`config.mk`:
```
export PLATFORM = ihp-sg13g2
export DESIGN_NAME = lsu_ctrl
export DESIGN_NICKNAME = d
export VERILOG_FILES = /design/src/rtl/lsu_ctrl.sv
export SDC_FILE = /design/constraint.sdc
export NUM_CORES = 1
export LEC_CHECK = 0
export BUFFER_PORTS_ARGS = -buffer_cell sg13g2_buf_2
export CORE_MARGIN = 24
export CORE_UTILIZATION = 40
export CTS_BUF_LIST = sg13g2_buf_8
export CTS_CLUSTER_DIAMETER = 40
export CTS_CLUSTER_SIZE = 8
export DETAILED_ROUTE_END_ITERATION = 8
export MAX_ROUTING_LAYER = Metal4
export PLACE_DENSITY = 0.71
export SYNTH_ARGS = -nofsm -noshare
export SYNTH_HDL_FRONTEND = slang
export SYNTH_SLANG_ARGS = --single-unit
```
`constraint.sdc`:
```
create_clock -name clk -period 2.18 [get_ports clk]
set_clock_uncertainty 0.05 [all_clocks]
set_input_delay 0 -clock clk [delete_from_list [all_inputs] [get_ports clk]]
set_output_delay 0 -clock clk [all_outputs]
set_load 0.1 [all_outputs]
```
`src/rtl/lsu_ctrl.sv`:
```
// Load/store sequencer between the CPU execute stage and data memory: alignment check,
// req/ack DMEM handshake with lane byte enables, load extraction/extension and ack timeout.
module lsu_ctrl #(
    parameter int ACK_TIMEOUT = 64
) (
    input  logic        clk,
    input  logic        rst,
    input  logic        cpu_req,
    input  logic        cpu_we,
    input  logic [1:0]  cpu_size,
    input  logic        cpu_unsigned,
    input  logic [31:0] cpu_addr,
    input  logic [31:0] cpu_wdata,
    output logic        cpu_stall,
    output logic        cpu_done,
    output logic [31:0] cpu_rdata,
    output logic        cpu_adel,
    output logic        cpu_ades,
    output logic        cpu_buserr,
    output logic        dmem_req,
    output logic        dmem_we,
    output logic [31:0] dmem_addr,
    output logic [3:0]  dmem_be,
    output logic [31:0] dmem_wdata,
    input  logic        dmem_ack,
    input  logic [31:0] dmem_rdata
);

    localparam int CW = $clog2(ACK_TIMEOUT);
    localparam logic [CW-1:0] CNT_LAST = CW'(ACK_TIMEOUT - 1);

    typedef enum logic [1:0] {IDLE, REQ, DONE, ERR} state_t;

    state_t          state_reg;
    logic [CW-1:0]   cnt_reg;
    logic            we_reg;
    logic            uns_reg;
    logic [1:0]      size_reg;
    logic [1:0]      lane_reg;

    logic            legal;
    logic [3:0]      be_next;
    logic [31:0]     wdata_next;
    logic [31:0]     load_ext;
    logic [7:0]      sel_byte;
    logic [15:0]     sel_half;
    logic [7:0]      rd_byte [4];

    genvar gi;
    generate
        for (gi = 0; gi < 4; gi++) begin : g_lane
            assign rd_byte[gi] = dmem_rdata[8*gi +: 8];
        end
    endgenerate

    assign cpu_stall = cpu_req & ~cpu_done;

    // Alignment, lane enables and lane-replicated store data for the incoming request
    always_comb begin
        legal      = 1'b0;
        be_next    = 4'b1111;
        wdata_next = cpu_wdata;
        case (cpu_size)
            2'b00: begin
                legal      = 1'b1;
                be_next    = 4'b0001 << cpu_addr[1:0];
                wdata_next = {4{cpu_wdata[7:0]}};
            end
            2'b01: begin
                legal      = ~cpu_addr[0];
                be_next    = cpu_addr[1] ? 4'b1100 : 4'b0011;
                wdata_next = {2{cpu_wdata[15:0]}};
            end
            2'b10: begin
                legal      = (cpu_addr[1:0] == 2'b00);
            end
            default: begin
                legal      = 1'b0;
            end
        endcase
    end

    // Pick the addressed lane out of the returned word and extend it
    always_comb begin
        sel_byte = rd_byte[lane_reg];
        sel_half = lane_reg[1] ? dmem_rdata[31:16] : dmem_rdata[15:0];
        case (size_reg)
            2'b00:   load_ext = {{24{sel_byte[7] & ~uns_reg}}, sel_byte};
            2'b01:   load_ext = {{16{sel_half[15] & ~uns_reg}}, sel_half};
            default: load_ext = dmem_rdata;
        endcase
    end

    always_ff @(posedge clk or posedge rst) begin
        if (rst) begin
            state_reg  <= IDLE;
            cnt_reg    <= '0;
            we_reg     <= 1'b0;
            uns_reg    <= 1'b0;
            size_reg   <= 2'b00;
            lane_reg   <= 2'b00;
            cpu_done   <= 1'b0;
            cpu_rdata  <= '0;
            cpu_adel   <= 1'b0;
            cpu_ades   <= 1'b0;
            cpu_buserr <= 1'b0;
            dmem_req   <= 1'b0;
            dmem_we    <= 1'b0;
            dmem_addr  <= '0;
            dmem_be    <= '0;
            dmem_wdata <= '0;
        end else begin
            case (state_reg)
                IDLE: begin
                    if (cpu_req) begin
                        if (legal) begin
                            state_reg  <= REQ;
                            cnt_reg    <= '0;
                            we_reg     <= cpu_we;
                            uns_reg    <= cpu_unsigned;
                            size_reg   <= cpu_size;
                            lane_reg   <= cpu_addr[1:0];
                            dmem_req   <= 1'b1;
                            dmem_we    <= cpu_we;
                            dmem_addr  <= {cpu_addr[31:2], 2'b00};
                            dmem_be    <= be_next;
                            dmem_wdata <= wdata_next;
                        end else begin
                            state_reg  <= ERR;
                            cpu_done   <= 1'b1;
                            cpu_adel   <= ~cpu_we;
                            cpu_ades   <= cpu_we;
                        end
                    end
                end
                REQ: begin
                    // An ack in the expiry cycle takes priority over the timeout
                    if (dmem_ack || cnt_reg == CNT_LAST) begin
                        state_reg <= DONE;
                        cpu_done  <= 1'b1;
                        dmem_req  <= 1'b0;
                        dmem_we   <= 1'b0;
                        dmem_be   <= '0;
                        if (dmem_ack) begin
                            if (!we_reg) begin
                                cpu_rdata <= load_ext;
                            end
                        end else begin
                            cpu_buserr <= 1'b1;
                            cpu_rdata  <= '0;
                        end
                    end else begin
                        cnt_reg <= cnt_reg + 1'b1;
                    end
                end
                DONE: begin
                    state_reg  <= IDLE;
                    cpu_done   <= 1'b0;
                    cpu_buserr <= 1'b0;
                    cnt_reg    <= '0;
                end
                default: begin
                    state_reg <= IDLE;
                    cpu_done  <= 1'b0;
                    cpu_adel  <= 1'b0;
                    cpu_ades  <= 1'b0;
                end
            endcase
        end
    end

endmodule

```
Word level (Yosys, flattened, before mapping)
Index checks and enable logic that the tools add are counted.
Widths: inputs -> output; s select.
{"block": "word_totals", "ff_bits": 118, "latchBits": 0, "ram_bits": 0, "rom_bits": 0, "inputBits": 104, "out_inout_bits": 107, "word_cells": 101, "n_memories": 0}
{"block": "classes", "add_sub_neg": 1, "mul": 0, "n_div": 0, "order_cmp": 1, "n_eq_ne": 13, "n_shift": 1, "muxes": 43, "n_bitwise": 9, "reduce_logical": 17}
{"op": "$pmux 32 s2", "n": 2}
{"op": "$mux 32", "n": 2}
{"op": "$mux 6", "n": 3}
{"op": "$pmux 6 s3", "n": 1}
{"op": "$bmux 8 s2", "n": 1}
{"op": "$mux 16", "n": 1}
{"op": "$mux 4", "n": 4}
{"op": "$mux 8", "n": 2}
{"op": "$pmux 4 s2", "n": 2}
{"op": "$reduce_and 3->1", "n": 5}
{"op": "$mux 1", "n": 14}
{"op": "$ne 2x2->1 const B", "n": 7}
{"op": "$pmux 1 s2", "n": 6}
{"op": "$logic_not 2->1", "n": 4}
{"op": "$reduce_and 4->1", "n": 2}
{"op": "$add 6x1->6 const B", "n": 1}
{"op": "$eq 2x1->1 const B", "n": 3}
{"op": "$eq 6x6->1 const B", "n": 1}
{"op": "$mux 2", "n": 3}
{"op": "$not 1->1", "n": 5}
{"op": "$eq 2x2->1 const B", "n": 2}
{"op": "$pmux 2 s2", "n": 1}
{"op": "$reduce_bool 2->1", "n": 2}
{"op": "$shl 1x2->4 const A", "n": 1}
{"op": "other kinds (8)", "n": 10}

Logic depth before layout (Yosys ltp)
Gate-level depths: netlist of the first run.
{"block": "logic_depth", "ltp_word": 8, "depth_mapped": 8}

Worst setup path before layout of the first run
No wires, ideal clock.
{"block": "synth_path", "path_type": "reg2out", "startpoint": "register cpu_done", "endpoint": "output port cpu_stall", "arrival_ns": 1.133, "t_required_ns": 2.130, "path_slack_ns": 0.997, "stages_incl_launch_ff": 2, "n_path_buf": 0, "cell_sequence": "dfrbpq_1 nor2b_1"}
{"block": "synth_between", "elab_chain_len": 2}
{"element": "start, declared", "line_no": "15", "rtl": "output logic cpu_done,"}
{"element": "start signal, assigned", "line_no": "102", "rtl": "cpu_done <= 1'b0;"}
{"element": "start signal, assigned", "line_no": "130", "rtl": "cpu_done <= 1'b1;"}
{"element": "start signal, assigned", "line_no": "140", "rtl": "cpu_done <= 1'b1;"}
{"element": "$not 1->1", "line_no": "56", "rtl": "assign cpu_stall = cpu_req & ~cpu_done;"}
{"element": "$and 1x1->1", "line_no": "56"}
{"element": "end, declared", "line_no": "14", "rtl": "output logic cpu_stall,"}
No other way between the ends.

Final worst setup path of the first run
{"block": "layout_path", "startpoint": "register size_reg[0]", "endpoint": "register cpu_rdata[4]"}
{"block": "layout_between", "elab_chain_len": 4}
{"element": "start, declared", "line_no": "38", "rtl": "logic [1:0] size_reg;"}
{"element": "start signal, assigned", "line_no": "121", "rtl": "size_reg <= cpu_size;"}
{"element": "$eq 2x1->1 or $logic_not 2->1 (tied branches)", "line_no": "87", "rtl": "case (size_reg)"}
{"element": "$pmux 32 s2 *", "line_no": "87"}
{"element": "$mux 32 *", "line_no": "145", "rtl": "if (!we_reg) begin"}
{"element": "$mux 32 *", "line_no": "144", "rtl": "if (dmem_ack) begin"}
{"element": "end signal, assigned", "line_no": "146", "rtl": "cpu_rdata <= load_ext;"}
{"element": "end, declared", "line_no": "16", "rtl": "output logic [31:0] cpu_rdata,"}
Every way passes the cells marked *; elsewhere a longest branch is shown, timed or not. The select of a mux whose other input is x is not followed.
A chain may end at the register's enable or synchronous reset.

==> reports/results.tsv, run 1 <==
stage	metric	value	unit
logic_synthesis	Cells after Synth	545	
logic_synthesis	Synth area leader	dfrbpq_1	
sta	final hold vios	0	
placed_design	GP Congestion	0.775	
worst_setup_path	crit path max fanout	8	
sta	Relative slew margins	80.2	%
placed_design	dpl cells	775	
floorplanning	core area	26000	µm²
run	max-cap violations	0	
logic_synthesis	post-synthesis cell area	10700	µm²
worst_setup_path	slowest stage cell, crit path	dlygate4sd3_1	
sta	RSZ-0062 raised after global routing	no	
power	Leakage	807	nW
clock_tree	htree depth	5	
worst_setup_path	RR Endpoint	cpu_rdata[4]	
worst_setup_path	critical path capture point type	flop	
sta	final worst-path setup slack	0.552	ns
worst_setup_path	CP Data Required Time	2.30	ns
logic_synthesis	sequential element share of the synthesized area	53.9	%
cells_and_area	fin nets	1034	
cells_and_area	share of layout cells above drive strength 1	28.0	%
sta	worst slew pin tran	0.497	ns
worst_setup_path	Buf/Inv on CP	3	
clock_tree	Skew-Pair Late Insertion Delay	0.30	ns
global_route	largest net degree at the start of global routing	17	
sta	fin crit share	74.7	%
worst_setup_path	R2R cell count	7	
sta	TNS Setup	0	ns
worst_setup_path	CP arrival	1.75	ns
clock_tree	Resized Gates After CTS	0	
worst_setup_path	CP delay by family, top	buffers and inverters	
min_path	Hold Crit Class	primary input to flop	
cells_and_area	commonest non-fill, non-tap cell in the layout	buf_2	
detailed_routing	via count	5668	
logic_synthesis	Mean Syn Cell Area	19.7	µm²
worst_setup_path	FF-to-FF setup slack	0.55	ns
clock_tree	postcts setup bufs	0	
status	failing checks	max-fanout violations	
logic_synthesis	Yosys reg bits	118	
clock_tree	CTS root buffer	buf_8	
sta	Setup violations, final	0	
sta	Peak Freq	614	MHz
worst_setup_path	capture point of the critical path	cpu_rdata[4]	
sta	Final Max Slew Viols	0	
worst_setup_path	Crit path largest cell delay	0.41	ns
global_route	Overall Global Routing Usage	12.5	%
worst_setup_path	worst r2r src	size_reg[0]	
clock_tree	clock sinks	118	
global_route	initial antenna violation count	0	
cells_and_area	Multi-input gate area	4350	µm²
power	VDD IR max	23800	µV
floorplanning	num ports	211	
cells_and_area	Fillers	1240	
clock_tree	CTS tree	done	
placed_design	post-DP HPWL	21800	µm
sta	fin crit period	1.63	ns
placed_design	I/O Buffers	208	
floorplanning	Die Span Y	212	µm
detailed_routing	first-pass iteration count of the detailed router	4	
detailed_routing	final wirelength	30600	µm
floorplanning	Taps Inserted	0	
worst_setup_path	Critical Path Start	size_reg[0]	
cells_and_area	Sequential Area	5780	µm²
global_route	vias in the first global route	6063	
floorplanning	die width	212	µm
power	total power	12.9	mW
global_route	first-pass GRT wire length	45800	µm
sta	max-fanout violation count	1	
worst_setup_path	Crit path depth	7	
floorplanning	row cnt	42	
placed_design	pre-CTS setup slack	0.651	ns
logic_synthesis	synth unique cells	30	
clock_tree	CTS Hold Bufs	104	
power	PD cells	829	nW/µm²
clock_tree	clock slew at reported path FFs	0.02	ns
detailed_routing	drc violations	0	
floorplanning	die area	44800	µm²
status	status	finished with violations	
cells_and_area	Finished Layout Cells	938	
cells_and_area	# diodes	0	
clock_tree	CTS Buf Count	49	
min_path	WHS Path Cells	5	
detailed_routing	Initial DRC Count	327	
cells_and_area	biggest regs	cpu_rdata (32), dmem_wdata (32), dmem_addr (30)	
logic_synthesis	Synth warnings	1	
detailed_routing	Post-DRT Antenna Nets	0	
worst_setup_path	critical path class	flop to flop	
cells_and_area	most frequent cells in the layout	buf_2, dfrbpq_1, dlygate4sd3_1, mux2_1, buf_1	
floorplanning	Starting Density	41.3	%
logic_synthesis	Yosys top cell area share	53.9	%
worst_setup_path	crit-path cells	buf_1 > buf_1 > nor2b_1 > o21ai_1 > a221oi_1 > dlygate4sd3_1 > o21ai_1	
detailed_routing	via/cell ratio	6.04	
cells_and_area	Syn-to-layout area delta	44.8	%
detailed_routing	drt wl/cell	32.6	µm
global_route	GRT overflow	0	
clock_tree	Max clock buf depth	3	
logic_synthesis	Area contributors post-synth	dfrbpq_1, mux2_1, o21ai_1	
worst_setup_path	Worst setup SP type	flop	
## report_power, final
group	internal (mW)	switching, mW	total, mW
clock	1.65	0.750	2.40
sequential	4.30	0.412	4.71
combinational	1.49	4.27	5.75
total	7.44	5.43	12.9
## cell type report
type                    count  area share (%)
flip-flops and latches    118            37.2
multi-input cells         364            28.0
repair buffers            383            26.4
clock buffers              49            7.44
inverters                  12           0.432
clock inverters            10           0.351
tie cells                   2          0.0935
## through the flow
stage	utilization (%)	instance area (µm²)	hold WS, ns
floorplan	-	10700	0.0488
global placement	48.6	12600	0.143
detailed placement	48.6	12600	0.145
CTS	59.8	15500	0.00203
global route	59.8	15500	0.00910
finish	59.8	15500	0.0189
## Yosys cell counts
cell,number
buf_4,14
nor2_2,1
mux2_1,95
nor2_1,15
nand2b_1,13
nor3_2,1
nor4_1,2
nor3_1,8
nand3b_1,7
a22oi_1,19
inv_1,12
nand3_1,26
buf_1,22
dfrbpq_1,118
tielo,1
and2_1,20
nor2b_1,17
buf_8,2
a221oi_1,11
o21ai_1,55
nor2b_2,1
and3_1,1
mux4_1,2
nand2_1,16
a21o_1,9
a21oi_1,34
or4_1,2
or2_1,7
nand4_1,2
buf_2,12
## per-layer routing
layer | GRT usage, % | wire length [µm] | vias to the layer above
Metal3 | 15.0 | 14200 | 165
Metal1 | - | - | 2816
Metal2 | 21.6 | 15500 | 2687
Metal5 | - | 0 | -
Metal4 | 0.264 | 903 | 0
## tightest hold or removal path: stages
cell,delay [ns]
buf_2,0.07
nand2_1,0.06
o21ai_1,0.04
a221oi_1,0.05
o21ai_1,0.09
## worst min path at each step
stage	slack [ns]	from	to
after floorplan	0.05	cpu_we	dmem_we
after global placement	0.14	cpu_addr[20]	dmem_addr[20]
after detailed placement	0.15	cpu_addr[3]	dmem_addr[3]
after CTS	0.002	dmem_rdata[5]	cpu_rdata[5]
after global routing	0.009	dmem_rdata[5]	cpu_rdata[5]
final	0.02	dmem_rdata[5]	cpu_rdata[5]
## cells by family after synthesis
family	synth area share, %
flops	53.9
mux	16.8
compound gates	12.0
other cells	0.0677
simple gates	11.8
buf+inv	5.45
No activity file was read; power rests on OpenSTA's default activity.
==> inputs of run 2 (changes only) <==
Settings changed: PLACE_DENSITY 0.71 to 0.69.
Clock period 2.18 ns to 1.6 ns, I/O delays scaled along.
==> reports/results.tsv, run 2 (synthesized netlist as in run 1, its figures left out) <==
stage	metric	value	unit
worst_setup_path	CP Data Required Time	1.73	ns
sta	fin crit period	1.53	ns
placed_design	post-DP HPWL	21800	µm
clock_tree	Skew-Pair Late Insertion Delay	0.30	ns
detailed_routing	drt wl/cell	31.9	µm
clock_tree	htree depth	5	
global_route	vias in the first global route	6042	
sta	fin crit share	95.8	%
power	Leakage	803	nW
power	VDD IR max	13900	µV
worst_setup_path	Buf/Inv on CP	6	
global_route	initial antenna violation count	0	
run	max-cap violations	0	
cells_and_area	Syn-to-layout area delta	45.9	%
worst_setup_path	crit path max fanout	8	
sta	Relative slew margins	83.8	%
sta	final worst-path setup slack	0.0671	ns
clock_tree	CTS Buf Count	49	
worst_setup_path	worst r2r src	state_reg[0]	
placed_design	pre-CTS setup slack	0.220	ns
cells_and_area	commonest non-fill, non-tap cell in the layout	buf_2	
cells_and_area	most frequent cells in the layout	buf_2, dfrbpq_1, dlygate4sd3_1, mux2_1, buf_1	
worst_setup_path	Crit path largest cell delay	0.39	ns
worst_setup_path	critical path class	primary input to flop	
floorplanning	die area	44800	µm²
worst_setup_path	R2R cell count	6	
worst_setup_path	Worst setup SP type	primary input	
detailed_routing	Initial DRC Count	291	
detailed_routing	first-pass iteration count of the detailed router	4	
floorplanning	row cnt	42	
floorplanning	core area	26000	µm²
sta	TNS Setup	0	ns
min_path	Hold Crit Class	primary input to flop	
cells_and_area	Core Util, Final	60.2	%
cells_and_area	biggest regs	cpu_rdata (32), dmem_wdata (32), dmem_addr (30)	
cells_and_area	share of layout cells above drive strength 1	28.4	%
min_path	Hold Path Sink	cpu_rdata[5]	
worst_setup_path	crit-path cells	dlygate4sd3_1 > buf_2 > buf_1 > buf_2 > buf_2 > nor2b_1 > a21oi_1 > o21ai_1 > dlygate4sd3_1 > mux2_1	
cells_and_area	Fillers	1231	
detailed_routing	final wirelength	30300	µm
worst_setup_path	FF-to-FF setup slack	0.20	ns
global_route	largest net degree at the start of global routing	17	
worst_setup_path	most repeated library cell on the critical path	buf_2	
global_route	first-pass GRT wire length	45200	µm
clock_tree	clock sinks	118	
sta	Final Max Slew Viols	0	
detailed_routing	Post-DRT Antenna Nets	0	
worst_setup_path	critical path capture point type	flop	
status	failing checks	max-fanout violations	
min_path	WHS Path Cells	5	
clock_tree	clock slew at reported path FFs	0.02	ns
worst_setup_path	RR Endpoint	cpu_rdata[5]	
floorplanning	Starting Density	41.3	%
clock_tree	CTS tree	done	
clock_tree	CTS root buffer	buf_8	
global_route	Overall Global Routing Usage	12.4	%
sta	final hold vios	0	
global_route	GRT overflow	0	
sta	Peak Freq	652	MHz
min_path	worst hold start	dmem_rdata[5]	
floorplanning	num ports	211	
floorplanning	Taps Inserted	0	
sta	Setup violations, final	0	
sta	RSZ-0062 raised after global routing	no	
power	PD cells	1120	nW/µm²
sta	worst slew pin tran	0.407	ns
worst_setup_path	CP delay by family, top	buffers and inverters	
floorplanning	Die Span Y	212	µm
sta	max-fanout violation count	1	
clock_tree	Max clock buf depth	3	
floorplanning	die width	212	µm
detailed_routing	via count	5698	
status	status	finished with violations	
detailed_routing	via/cell ratio	6.00	
sta	final hold slack	0.0241	ns
detailed_routing	drc violations	0	
worst_setup_path	slowest stage cell, crit path	dlygate4sd3_1	
placed_design	GP Congestion	0.764	
cells_and_area	# diodes	0	
worst_setup_path	CP arrival	1.66	ns
cells_and_area	fin nets	1046	
placed_design	I/O Buffers	208	
[run 2: cell count changes in the layout (fill, tap and decap cells not counted), sizes merged]
cell,previous run,this run
buf,328,338
dlygate4sd3,104,106
[run 2: how the worst max path moves through the flow]
stage	startpoint	to	slack [ns]	cells past startpoint
6_report	cpu_size[0]	dmem_wdata[29]	0.07	10
5_1_grt	cpu_size[0]	dmem_wdata[29]	0.02	10
4_1_cts	cpu_size[0]	dmem_wdata[29]	0.07	10
3_5_place_dp	state_reg[0]	cpu_rdata[5]	0.22	7
3_3_place_gp	cnt_reg[2]	cpu_rdata[25]	0.26	6
2_1_floorplan	rst	cnt_reg[0]	0.31	1
[run 2: timing repair]
item | 4_1_cts | 5_1_grt
gates resized for setup | 0 | 4
setup endpoints to repair | 0 | 2
setup buffers | 0 | 0
endpoints found under the hold margin | 106 | 0
hold buffers | 106 | 0
[run 2: worst min-delay path: cells and delay by family]
family                 cells  cell delay, ns
and+or+nand+nor            1            0.06
AOI/OAI and AO/OA          3            0.18
buffers and inverters      1            0.07
[run 2: final cells by class]
type | instances | area, µm² | area share (%)
Tie cell | 2 | 14.5 | 0.0928
Inverter | 12 | 67.1 | 0.429
Timing Repair Buffer | 395 | 4220 | 27.0
Clock inverter | 10 | 54.4 | 0.348
Multi-Input combinational cell | 364 | 4350 | 27.8
Sequential cell | 118 | 5780 | 36.9
Clock buffer | 49 | 1160 | 7.39
[run 2: per-stage QoR]
step                instances  cell area, µm²  total power, mW
floorplan                 546           10700             12.4
global placement          785           12700             14.0
detailed placement        785           12700             14.1
CTS                       950           15600             17.5
global route              950           15600             18.2
finish                    950           15600             17.5
[run 2: report_power, final]
part | internal, mW | switching (mW) | total (mW)
Combinational | 2.02 | 5.80 | 7.82
Clock | 2.25 | 1.01 | 3.26
Sequential | 5.86 | 0.604 | 6.47
Total | 10.1 | 7.41 | 17.5
[run 2: routing by layer]
layer	GRT usage (%)	up-vias	wire length [µm]
Metal1	-	2842	-
Metal2	21.5	2697	15300
Metal3	14.9	159	14100
Metal4	0.176	0	857
Metal5	-	-	0
==> inputs of run 3 (changes only) <==
Settings changed: BUFFER_PORTS_ARGS -buffer_cell sg13g2_buf_2 to not set, DONT_BUFFER_PORTS set to 1, PLACE_DENSITY 0.69 to 0.59.
==> reports/results.tsv, run 3 (synthesized netlist as in run 1, its figures left out) <==
stage	metric	value	unit
cells_and_area	most frequent cells in the layout	buf_1, dfrbpq_1, dlygate4sd3_1, mux2_1, o21ai_1	
sta	fin crit period	1.52	ns
clock_tree	CTS root buffer	buf_8	
worst_setup_path	Crit path largest cell delay	0.42	ns
status	status	finished with violations	
placed_design	post-DP HPWL	21400	µm
detailed_routing	drt wl/cell	35.9	µm
sta	fin crit share	94.9	%
power	Leakage	845	nW
global_route	first-pass GRT wire length	44600	µm
detailed_routing	drc violations	0	
placed_design	I/O Buffers	0	
detailed_routing	first-pass iteration count of the detailed router	4	
detailed_routing	routed length on Metal2	15000	µm
detailed_routing	Post-DRT Antenna Nets	0	
detailed_routing	Initial DRC Count	393	
detailed_routing	final wirelength	30400	µm
clock_tree	clock slew at reported path FFs	0.02	ns
clock_tree	htree depth	5	
sta	TNS Setup	0	ns
worst_setup_path	slowest stage cell, crit path	dlygate4sd3_1	
clock_tree	clock sinks	118	
sta	Final Max Slew Viols	0	
power	PD cells	1190	nW/µm²
worst_setup_path	RR Endpoint	cpu_rdata[5]	
worst_setup_path	Worst setup SP type	primary input	
sta	final hold vios	0	
worst_setup_path	CP delay by family, top	buffers and inverters	
clock_tree	Skew-Pair Late Insertion Delay	0.30	ns
floorplanning	die area	44800	µm²
detailed_routing	via/cell ratio	6.48	
floorplanning	row cnt	42	
floorplanning	num ports	211	
cells_and_area	design area	14600	µm²
clock_tree	CTS tree	done	
clock_tree	Max clock buf depth	3	
worst_setup_path	Critical Path Start	cpu_size[0]	
cells_and_area	Fillers	1318	
sta	max-fanout violation count	1	
worst_setup_path	crit path max fanout	8	
floorplanning	Taps Inserted	0	
worst_setup_path	worst r2r src	lane_reg[1]	
worst_setup_path	CP arrival	1.65	ns
floorplanning	Die Span Y	212	µm
placed_design	area post-placement	11500	µm²
power	VDD IR max	15700	µV
detailed_routing	Metal4 WL	969	µm
detailed_routing	Metal3 WL	14400	µm
clock_tree	CTS Buf Count	49	
sta	Peak Freq	659	MHz
global_route	GRT overflow	0	
worst_setup_path	critical path capture point type	flop	
status	failing checks	max-fanout violations	
worst_setup_path	FF-to-FF setup slack	0.09	ns
min_path	Hold Crit Class	primary input to flop	
sta	Setup violations, final	0	
cells_and_area	Syn-to-layout area delta	36.1	%
cells_and_area	commonest non-fill, non-tap cell in the layout	buf_1	
cells_and_area	fin nets	943	
worst_setup_path	crit-path cells	dlygate4sd3_1 > buf_1 > buf_1 > nor2b_1 > a21oi_1 > o21ai_1 > dlygate4sd3_1 > mux2_1	
cells_and_area	biggest regs	cpu_rdata (32), dmem_wdata (32), dmem_addr (30)	
global_route	Overall Global Routing Usage	12.3	%
worst_setup_path	CP Data Required Time	1.74	ns
global_route	largest net degree at the start of global routing	29	
detailed_routing	via count	5486	
global_route	initial antenna violation count	0	
worst_setup_path	R2R cell count	5	
worst_setup_path	critical path class	primary input to flop	
worst_setup_path	capture point of the critical path	dmem_wdata[31]	
run	max-cap violations	0	
sta	Relative slew margins	81.2	%
floorplanning	die width	212	µm
sta	RSZ-0062 raised after global routing	no	
worst_setup_path	Buf/Inv on CP	4	
cells_and_area	# diodes	0	
placed_design	GP Congestion	0.742	
global_route	vias in the first global route	5654	
cells_and_area	share of layout cells above drive strength 1	7.56	%
floorplanning	Starting Density	41.3	%
worst_setup_path	Crit path depth	8	
sta	worst slew pin tran	0.473	ns
floorplanning	core area	26000	µm²
[run 3: final cells by class]
| type | instances | area, µm² | area share (%) |
|---|---|---|---|
| Inverter | 12 | 67.1 | 0.460 |
| Clock inverter | 10 | 54.4 | 0.373 |
| Multi-Input combinational cell | 364 | 4360 | 29.9 |
| Timing Repair Buffer | 292 | 3160 | 21.7 |
| Tie cell | 2 | 14.5 | 0.0995 |
| Sequential cell | 118 | 5780 | 39.6 |
| Clock buffer | 49 | 1160 | 7.92 |
[run 3: metrics by stage]
step           utilization [%]  setup slack, ns  hold slack [ns]  instances  total power, mW
3_3_place_gp              44.3            0.326           0.0759        671             13.6
3_5_place_dp              44.3            0.210           0.0705        671             13.7
2_1_floorplan                -            0.308           0.0488        546             12.4
4_1_cts                   56.0            0.102        0.0000619        841             17.3
6_report                  56.2           0.0819          0.00992        847             17.3
5_1_grt                   56.2         0.000160           0.0178        847             17.9
[run 3: worst min path at each step]
stage	from	endpoint	slack, ns	cells after the start
floorplan	cpu_we	dmem_we	0.05	2
global placement	cpu_we	dmem_we	0.08	2
detailed placement	cpu_we	dmem_we	0.07	2
CTS	dmem_rdata[18]	cpu_rdata[2]	0.00006	4
global route	dmem_rdata[30]	cpu_rdata[14]	0.02	4
finish	dmem_rdata[28]	cpu_rdata[12]	0.01	4
[run 3: metal layers]
layer	global-route usage (%)	up-vias	part of all wire, %
Metal5	-	-	0
Metal4	0.186	0	3.2
Metal3	15.0	205	47
Metal2	21.1	2645	49
Metal1	-	2636	-
[run 3: tightest hold or removal path, cell delays in order]
cell and delay, ns:
and2_1 0.07, a221oi_1 0.07, a21oi_1 0.08, a21o_1 0.07
[run 3: where the power goes]
group | switching, mW | internal [mW]
sequential | 0.565 | 5.86
clock | 1.05 | 2.25
combinational | 5.83 | 1.74
total | 7.45 | 9.85
[run 3: what timing repair did]
action / in CTS / in global routing
setup buffers: 0 / 0
endpoints found under the setup margin: 0 / 2
resized for setup: 0 / 3
hold endpoints to repair: 118 / 0
hold buffers: 111 / 0
